**src/rtl/serial_arbiter.sv**
```systemverilog
// Two-requester round-robin arbiter that serialises the winner's word MSB first.
// All state moves on the falling edge of C; every output is a register.
module serial_arbiter #(
  parameter int WIDTH = 4
) (
  input  logic             C,
  input  logic             Rn,
  input  logic             REQ0,
  input  logic             REQ1,
  input  logic [WIDTH-1:0] D0,
  input  logic [WIDTH-1:0] D1,
  output logic             GNT0,
  output logic             GNT1,
  output logic             S,
  output logic             BUSY,
  output logic             DONE
);

  localparam int CW = $clog2(WIDTH);
  localparam logic [CW-1:0] LAST = CW'(WIDTH - 1);

  typedef enum logic [1:0] {IDLE, SHIFT, END} state_t;

  state_t           state, state_n;
  logic [WIDTH-1:0] sr, sr_n;
  logic [CW-1:0]    cnt, cnt_n;
  logic             pri, pri_n;
  logic             gnt0_n, gnt1_n, s_n, busy_n, done_n;
  logic             win0, win1;

  // PRI names the requester that wins a tie; a lone request always wins.
  assign win0 = REQ0 & (~REQ1 | ~pri);
  assign win1 = REQ1 & (~REQ0 |  pri);

  always_ff @(negedge C) begin
    if (!Rn) state <= IDLE;
    else     state <= state_n;
  end

  always_comb begin
    state_n = state;
    case (state)
      IDLE:    if (REQ0 | REQ1) state_n = SHIFT;
      SHIFT:   if (cnt == LAST) state_n = END;
      END:     state_n = IDLE;
      default: state_n = IDLE;
    endcase
  end

  always_comb begin
    sr_n   = sr;
    cnt_n  = cnt;
    pri_n  = pri;
    gnt0_n = 1'b0;
    gnt1_n = 1'b0;
    busy_n = 1'b0;
    done_n = 1'b0;
    case (state)
      IDLE: begin
        if (win0) begin
          gnt0_n = 1'b1;
          sr_n   = D0;
          pri_n  = 1'b1;
          busy_n = 1'b1;
          cnt_n  = '0;
        end else if (win1) begin
          gnt1_n = 1'b1;
          sr_n   = D1;
          pri_n  = 1'b0;
          busy_n = 1'b1;
          cnt_n  = '0;
        end
      end
      SHIFT: begin
        sr_n = {sr[WIDTH-2:0], 1'b0};
        if (cnt == LAST) begin
          done_n = 1'b1;
          cnt_n  = '0;
        end else begin
          busy_n = 1'b1;
          cnt_n  = cnt + CW'(1);
        end
      end
      default: ;
    endcase
    // S always shows the MSB of the word being sent, and is quiet otherwise.
    s_n = busy_n & sr_n[WIDTH-1];
  end

  always_ff @(negedge C) begin
    if (!Rn) begin
      sr   <= '0;
      cnt  <= '0;
      pri  <= 1'b0;
      GNT0 <= 1'b0;
      GNT1 <= 1'b0;
      S    <= 1'b0;
      BUSY <= 1'b0;
      DONE <= 1'b0;
    end else begin
      sr   <= sr_n;
      cnt  <= cnt_n;
      pri  <= pri_n;
      GNT0 <= gnt0_n;
      GNT1 <= gnt1_n;
      S    <= s_n;
      BUSY <= busy_n;
      DONE <= done_n;
    end
  end

endmodule

```
**config.mk**
```make
export PLATFORM = ihp-sg13g2
export DESIGN_NAME = serial_arbiter
export DESIGN_NICKNAME = d
export VERILOG_FILES = /design/src/rtl/serial_arbiter.sv
export SDC_FILE = /design/constraint.sdc
export NUM_CORES = 1
export LEC_CHECK = 0
export ABC_AREA = 1
export BUFFER_PORTS_ARGS = -buffer_cell sg13g2_buf_2
export CELL_PAD_IN_SITES_DETAIL_PLACEMENT = 0
export CELL_PAD_IN_SITES_GLOBAL_PLACEMENT = 1
export CORE_AREA = 18 18 81 84
export CTS_BUF_LIST = sg13g2_buf_16
export DETAILED_ROUTE_END_ITERATION = 16
export DIE_AREA = 0 0 99 102
export PLACE_DENSITY = 0.71
export SETUP_SLACK_MARGIN = 0.05
export SKIP_CTS_REPAIR_TIMING = 1
export SLEW_MARGIN = 0
export SYNTH_ARGS = -nofsm -noshare
export SYNTH_HDL_FRONTEND = slang
export SYNTH_SLANG_ARGS = --single-unit
```
**constraint.sdc**
```tcl
create_clock -name C -period 0.8 [get_ports C]
set_input_delay 0.16 -clock C [delete_from_list [all_inputs] [get_ports C]]
set_output_delay 0.16 -clock C [all_outputs]
set_load 0.1 [all_outputs]
```
==> results of run 1 <==
[power by group]
part	total [mW]	internal [mW]	switching (mW)
Clock	0.885	0.601	0.284
Combinational	0.305	0.158	0.147
Sequential	1.03	1.01	0.0224
Total	2.22	1.77	0.453
[layer usage]
layer	share of wire, %	GRT usage [%]	up-vias
Metal5	0	0	-
Metal4	0.30	0	0
Metal3	33	4.534	2
Metal2	67	9.591	245
Metal1	-	-	373
[cell families (layout without fill, tap and decap cells)]
| group | count (synthesis) | count (layout) |
|---|---|---|
| compound gates | 16 | 16 |
| buf+inv | 14 | 61 |
| simple gates | 36 | 36 |
| other cells | 1 | 14 |
| flops | 14 | 14 |
[cell usage after synthesis, drive strengths merged]
| library cell | number |
|---|---|
| nand2b | 1 |
| a21oi | 8 |
| buf | 1 |
| inv | 13 |
| nor3 | 2 |
| nor2 | 14 |
| dfrbpq | 14 |
| tiehi | 1 |
| o21ai | 8 |
| nor2b | 2 |
| nand3b | 1 |
| nand2 | 15 |
| nand3 | 1 |
[critical path, stage by stage]
cell and delay [ns]:
buf_16 0.06, inv_8 0.02, o21ai_1 0.10, buf_2 0.11, o21ai_1 0.08, nand2_1 0.09
a21oi_2 0.07
[sequential cells by signal, summed over array words and instances (netlist names)]
name,cells
cnt,2
S,1
sr,4
pri,1
BUSY,1
state,2
DONE,1
GNT0,1
GNT1,1
[layout make-up]
class                      count  area, um2
timing repair buffer          32      596.9
inverter                      12      79.83
sequential                    14      694.9
tie                           14      101.6
fill                         225       1814
clock inverter                14      76.20
clock buffer                   3      136.1
multi-input combinational     52      509.8
[path summary, 6_finish.rpt]
path | endpoint | slack, ns
min | sr[0] | 0.31
min reg2reg | sr[0] | 0.31
max | sr[1] | -0.26
max reg2reg | S | -0.01
==> impl_metrics.py, run 1 <==
metrics = {
    "status": {
        "outcome": "complete, but fails checks",
        "failed_checks": "negative setup slack",
    },
    "synth": {
        "synth-seq-cells": 14,
        "synth_compound_area_share_pct": 11.89,
        "synthMuxAreaShare_pct": 0,
        "synthTopCellsByArea": "dfrbpq_1, nand2_1, nor2_1, a21oi_1, o21ai_1",
        "synth_comb_area_leader": "simple AND/OR/NAND/NOR gates",
        "synth_area_per_cell_um2": 15.08,
        "yosysTopAreaCellShare_pct": 56.17,
        "synth_xor_area_share_pct": 0,
        "syn_area_mm2": 0.001221,
        "synthDistinctLibCells": 16,
        "synth_simple_gate_area_share_pct": 23.92,
        "synth_top_cell_by_area": "dfrbpq_1",
        "yosys_warnings": 1,
        "yosysSeqAreaShare_pct": 56.17,
        "synthCells": 81,
    },
    "critical_path": {
        "r2r-start": "state[1]",
        "cp_data_required_time_ns": 0.44,
        "startpoint": "REQ0",
        "worstPathArrival_ns": 0.69,
        "start_kind": "primary input",
        "path_max_fanout": 4,
        "cp-end-kind": "register",
        "critical_path_class": "primary input to register",
        "worst-r2r-cell-count": 5,
    },
    "cts": {
        "clock_path_buffers": 2,
        "cts_buffers": 3,
        "cts_tree": "done",
        "cts_root_buf": "buf_16",
        "htreeDepth": 1,
        "clock_latency_ns": 0.17,
        "clk_pin_slew_ns": 0.02,
        "clkSinkCount": 14,
    },
    "floorplan": {
        "dieHeight_um": 102,
        "die_w_um": 99,
        "die_area_mm2": 0.01010,
        "io_pins": 17,
        "core_mm2": 0.004010,
        "start_util_pct": 30.45,
        "taps": 0,
        "num_rows": 17,
    },
    "final_layout": {
        "syn_to_final_growth_pct": 79.79,
        "n_antenna_cell": 0,
        "nNetsFinal": 155,
        "final_util_pct": 54.75,
        "instances_no_fill": 141,
        "final_cell_mix": "inv_1, tiehi, buf_16, buf_2, buf_1",
        "final_cell_area_mm2": 0.002195,
        "final_common_cell": "inv_1",
        "drive_above_1_share_pct": 36.88,
    },
    "global_routing": {
        "antenna_found_initial": 0,
        "grt_pass1_vias": 611,
        "grt_pass1_wl_um": 3614,
        "grt_overflow": 0,
        "grt.total_usage_pct": 3.400,
        "grt_start_max_net_pins": 9,
    },
    "drt": {
        "dr.pass1.iters": 4,
        "routed_wl_um": 2304,
        "vias": 620,
        "drtIter0Drc": 35,
        "postRouteAntennaNets": 0,
        "wl_metal3_um": 756,
        "drcViolationCount": 0,
        "wl_per_cell_um": 16.34,
        "wirelength_metal2_um": 1540,
        "vias_per_cell": 4.397,
        "metal4_length_um": 7,
    },
    "power": {
        "power_mw": 2.224,
        "p_leak_nw": 134.1,
        "power.density_mw_per_mm2": 1013,
        "peakVddDrop_uv": 10970,
    },
    "sta": {
        "drv_slew": 0,
        "timing.final.ws_setup_ns": -0.2560,
        "hold_viol": 0,
        "rsz0062_at_grt": "yes",
        "tightest_slew_ns": 0.1755,
        "tns_ns": -3.013,
        "slew_headroom_pct": 93.00,
        "fanout_violations": 0,
        "fin_hold_ws_ns": 0.3147,
        "setup_viol_count_final": 19,
        "fin_skew_ns": 0.007985,
    },
    "run": {
        "cap_violations": 0,
    },
    "hold_path": {
        "min-delay-start": "sr[0]",
        "hp-class": "register to register",
        "min_path_cells": 2,
    },
    "placed_design": {
        "hpwl_um": 1761,
        "dp_slack_ns": -0.4820,
        "io_buffers": 16,
        "globalplace.congestion": 0.4558,
        "dpl_cell_area_mm2": 0.001753,
        "placedCellCount": 122,
    },
}
Note: power is estimated with default switching activity, not from simulation.
==> inputs of run 2 (changes only) <==
==> constraint.sdc (replaced) <==
create_clock -name C -period 1.3 [get_ports C]
set_input_delay 0.26 -clock C [delete_from_list [all_inputs] [get_ports C]]
set_output_delay 0.26 -clock C [all_outputs]
set_load 0.1 [all_outputs]
==> impl_metrics.py, run 2 (synthesis results as in run 1) <==
metrics = {
    "floorplan": {
        "io_pins": 17,
        "num_rows": 17,
        "taps": 0,
        "dieHeight_um": 102,
        "core_mm2": 0.004010,
        "die_area_mm2": 0.01010,
        "die_w_um": 99,
        "start_util_pct": 30.45,
    },
    "placed_design": {
        "dpl_cell_area_mm2": 0.001711,
        "globalplace.congestion": 0.4464,
        "io_buffers": 16,
        "hpwl_um": 1718,
        "dp_slack_ns": -0.3077,
    },
    "critical_path": {
        "crit_path_max_incr_delay_ns": 0.20,
        "start_kind": "register",
        "critical_path.slowest_cell": "dfrbpq_2",
        "worst-r2r-cell-count": 6,
        "cp_num_buf_inv": 1,
        "critical-path-top-delay-family": "flip-flops",
        "cp_num_cells": 1,
        "cp_data_required_time_ns": 1.04,
        "cp-end-kind": "output pin",
        "path_max_fanout": 1,
        "critical_path_class": "register to output pin",
        "worstPathArrival_ns": 1.11,
        "path_cells": "buf_16",
    },
    "final_layout": {
        "reg_top3": "sr: 4 flops, cnt: 2 flops, state: 2 flops",
        "multi_input_area_um2": 502.6,
        "fillers": 245,
        "n_antenna_cell": 0,
        "final_common_cell": "inv_1",
        "nNetsFinal": 147,
        "regArea_um2": 694.9,
        "final_cell_area_mm2": 0.002043,
        "final_cell_mix": "inv_1, tiehi, nand2_1, buf_2",
        "drive_above_1_share_pct": 36.09,
        "largest_reg_flops": 4,
        "regMostFlops": "sr",
        "syn_to_final_growth_pct": 67.31,
    },
    "hold_path": {
        "min_path_cells": 2,
        "hp-class": "register to register",
    },
    "power": {
        "p_int_mw": 1.073,
        "power.density_mw_per_mm2": 663.3,
        "p_sw_share_pct": 20.81,
        "switching_power_uw": 281.9,
        "pwr-share-comb_pct": 12.3,
        "p_leak_nw": 138.3,
        "p_clk_share_pct": 40.8,
        "peakVddDrop_uv": 1835,
        "seqPwrFrac_pct": 47.0,
    },
    "sta": {
        "hold_viol": 0,
        "fin_skew_ns": 0.006918,
        "timing.final.ws_setup_ns": -0.07191,
        "tightest_slew_ns": 0.1302,
        "rsz0062_at_grt": "yes",
        "slew_headroom_pct": 94.81,
        "drv_slew": 0,
        "tns_ns": -0.5827,
        "fanout_violations": 0,
        "setup_viol_count_final": 11,
    },
    "drt": {
        "postRouteAntennaNets": 0,
        "wl_per_cell_um": 16.42,
        "drtIter0Drc": 20,
        "drcViolationCount": 0,
        "vias_per_cell": 4.421,
        "routed_wl_um": 2184,
        "vias": 588,
        "dr.pass1.iters": 4,
    },
    "global_routing": {
        "grt_pass1_vias": 629,
        "grt_overflow": 0,
        "grt.total_usage_pct": 3.327,
        "grt_pass1_wl_um": 3657,
        "grt_start_max_net_pins": 9,
        "antenna_found_initial": 0,
    },
    "status": {
        "outcome": "complete, but fails checks",
        "failed_checks": "negative setup slack",
    },
    "cts": {
        "clkSinkCount": 14,
        "htreeDepth": 1,
        "cts_root_buf": "buf_16",
        "clock_path_buffers": 2,
        "cts_buffers": 3,
        "cts_tree": "done",
        "clock_latency_ns": 0.17,
        "clk_pin_slew_ns": 0.03,
    },
    "run": {
        "cap_violations": 0,
    },
}
## run 2: cell count changes in the layout (fill, tap and decap cells not counted), sizes merged
cell | before | now
buf | 35 | 27
## run 2: final timing paths
path / start / end / slack [ns]
min: sr[0] / sr[0] / 0.31
min reg2reg: sr[0] / sr[0] / 0.31
max reg2reg: state[0] / cnt[1] / 0.45
max: S / S / -0.07
## run 2: metal layers
layer   vias up  track usage [%]  wire length [um]
Metal5        -                0                 0
Metal4        0                0                 7
Metal3        2            4.496               767
Metal1      353                -                 -
Metal2      233            9.309              1410
## run 2: power by group through the flow
stage / Combinational, mW / Clock [mW] / Sequential (mW)
floorplan: 0.0552 / 0.0492 / 0.662
global placement: 0.146 / 0.0492 / 0.638
detailed placement: 0.147 / 0.0492 / 0.639
CTS: 0.148 / 0.560 / 0.635
global route: 0.180 / 0.603 / 0.638
finish: 0.166 / 0.552 / 0.636
## run 2: area by class of cell
class,instances,area share [%]
clock inverters,14,3.730
repair buffers,24,22.20
inverters,12,3.819
tie cells,14,4.973
multi-input cells,52,24.60
clock buffers,3,6.661
flip-flops and latches,14,34.01
## run 2: per-stage QoR
step                      utilization (%)  total power [mW]  hold WS, ns  instances
after floorplan                         -            0.7666       0.2802         94
after global placement              42.67            0.8336       0.2925        115
after detailed placement            42.67            0.8357       0.2975        115
after CTS                           47.83             1.343       0.3027        131
after global routing                50.95             1.422       0.3293        133
final                               50.95             1.355       0.3056        133
## run 2: tightest hold or removal path, stage by stage (launching register included)
cell and delay, ns:
dfrbpq_1 0.17, nand2_1 0.04, a21oi_1 0.06
==> inputs of run 3 (changes only) <==
--- a/config.mk
+++ b/config.mk
@@ -13,7 +13,7 @@
 export CTS_BUF_LIST = sg13g2_buf_16
 export DETAILED_ROUTE_END_ITERATION = 16
 export DIE_AREA = 0 0 99 102
-export PLACE_DENSITY = 0.71
+export PLACE_DENSITY = 0.68
 export SETUP_SLACK_MARGIN = 0.05
 export SKIP_CTS_REPAIR_TIMING = 1
 export SLEW_MARGIN = 0
==> impl_metrics.py, run 3 (synthesis results as in run 1) <==
metrics = {
    "global_routing": {
        "grt_start_max_net_pins": 9,
        "grt_pass1_wl_um": 3528,
        "grt_overflow": 0,
        "grt_pass1_vias": 622,
        "antenna_found_initial": 0,
        "grt.total_usage_pct": 3.129,
    },
    "floorplan": {
        "num_rows": 17,
        "io_pins": 17,
        "taps": 0,
        "start_util_pct": 30.45,
        "die_w_um": 99,
        "dieHeight_um": 102,
        "core_mm2": 0.004010,
        "die_area_mm2": 0.01010,
    },
    "drt": {
        "dr.pass1.iters": 4,
        "wirelength_metal2_um": 1449,
        "drtIter0Drc": 19,
        "routed_wl_um": 2185,
        "vias": 597,
        "wl_metal3_um": 723,
        "wl_per_cell_um": 16.43,
        "postRouteAntennaNets": 0,
        "drcViolationCount": 0,
        "metal4_length_um": 11,
        "vias_per_cell": 4.489,
    },
    "final_layout": {
        "syn_to_final_growth_pct": 67.76,
        "final_util_pct": 51.09,
        "n_antenna_cell": 0,
        "fillers": 233,
        "final_common_cell": "inv_1",
        "nNetsFinal": 147,
        "largest_reg_flops": 4,
        "instances_no_fill": 133,
        "final_cell_mix": "inv_1, tiehi, nand2_1, buf_16, buf_2",
        "drive_above_1_share_pct": 32.33,
        "regMostFlops": "sr",
        "final_cell_area_mm2": 0.002048,
        "multi_input_area_um2": 477.2,
        "reg_top3": "sr: 4 flops, cnt: 2 flops, state: 2 flops",
        "regArea_um2": 694.9,
    },
    "sta": {
        "rsz0062_at_grt": "yes",
        "drv_slew": 0,
        "hold_viol": 0,
        "timing.final.ws_setup_ns": -0.07778,
        "tightest_slew_ns": 0.1358,
        "slew_headroom_pct": 94.58,
        "fanout_violations": 0,
        "fin_skew_ns": 0.003726,
        "setup_viol_count_final": 10,
    },
    "critical_path": {
        "critical_path.slowest_cell": "nor2_2",
        "r2r-start": "state[0]",
        "worstPathArrival_ns": 0.76,
        "cp-end-kind": "register",
        "r2r_setup_slack_ns": 0.45,
        "path_max_fanout": 5,
        "worstReg2RegEnd": "S",
        "worst-r2r-cell-count": 6,
        "cp_data_required_time_ns": 0.68,
        "start_kind": "primary input",
        "startpoint": "REQ1",
        "cpMostUsedCell": "nand2_1",
        "cp-endpoint": "S",
        "critical_path_class": "primary input to register",
        "path_cells": "buf_16 -> nor2_2 -> nand2_2 -> nand2_2 -> nand2_1 -> nand2_1 -> nand2_1 -> a21oi_1",
        "crit_path_max_incr_delay_ns": 0.08,
    },
    "cts": {
        "cts_buffers": 3,
        "clock_path_buffers": 2,
        "cts_tree": "done",
        "clk_pin_slew_ns": 0.03,
        "clock_latency_ns": 0.16,
        "clkSinkCount": 14,
        "htreeDepth": 1,
        "cts_root_buf": "buf_16",
    },
    "status": {
        "outcome": "complete, but fails checks",
        "failed_checks": "negative setup slack",
    },
    "placed_design": {
        "placedCellCount": 115,
        "dpl_cell_area_mm2": 0.001713,
        "io_buffers": 16,
        "hpwl_um": 1708,
        "dp_slack_ns": -0.2893,
        "globalplace.congestion": 0.4460,
    },
    "hold_path": {
        "min-delay-start": "sr[0]",
        "hp-class": "register to register",
    },
    "run": {
        "cap_violations": 0,
    },
    "power": {
        "power.density_mw_per_mm2": 657.1,
        "power_mw": 1.346,
        "p_leak_nw": 141.2,
        "peakVddDrop_uv": 2618,
    },
}
run 3: cell types whose count changed in the layout (fill, tap and decap cells not counted):
cell	change
nor3_2	-1
buf_2	-1
a21oi_1	+2
nand2_2	-1
buf_16	+1
inv_1	-1
nor2_2	-1
nor2_1	+1
inv_2	+1
a21oi_2	-2
nor3_1	+1
buf_4	-1
buf_1	+1
nand2_1	+1
run 3: how the worst min path moves through the flow:
stage	end	cells after the start
2_1_floorplan	sr[0]	2
3_3_place_gp	state[1]	2
3_5_place_dp	state[1]	2
4_1_cts	state[1]	2
5_1_grt	sr[0]	2
6_report	sr[0]	2
run 3: metrics by stage:
stage,setup TNS (ns),hold slack (ns)
floorplan,-0.6105,0.2802
global placement,-2.511,0.2920
detailed placement,-2.701,0.2939
CTS,-1.085,0.2996
global route,-1.012,0.3141
finish,-0.6051,0.2950
run 3: where the power goes:
part / internal, mW / switching, mW
Combinational: 0.0831 / 0.0835
Sequential: 0.623 / 0.0142
Clock: 0.370 / 0.173
Total: 1.08 / 0.270
run 3: metal layers:
metal | up-vias | share of wire, % | global-route usage [%]
Metal1 | 356 | - | -
Metal2 | 237 | 66 | 9.027
Metal3 | 4 | 33 | 4.013
Metal4 | 0 | 0.50 | 0
Metal5 | - | 0 | 0
run 3: critical path, delay by kind of cell:
kind / cells / cell delay (ns)
buf+inv: 1 / 0.06
simple gates: 6 / 0.36
compound gates: 1 / 0.08
run 3: layout make-up:
cell class / instances / share of cell area [%]
Timing Repair Buffer: 24 / 23.56
Clock inverter: 14 / 3.720
Clock buffer: 3 / 6.643
Tie cell: 14 / 4.960
Inverter: 12 / 3.897
Multi-Input combinational cell: 52 / 23.29
Sequential cell: 14 / 33.92
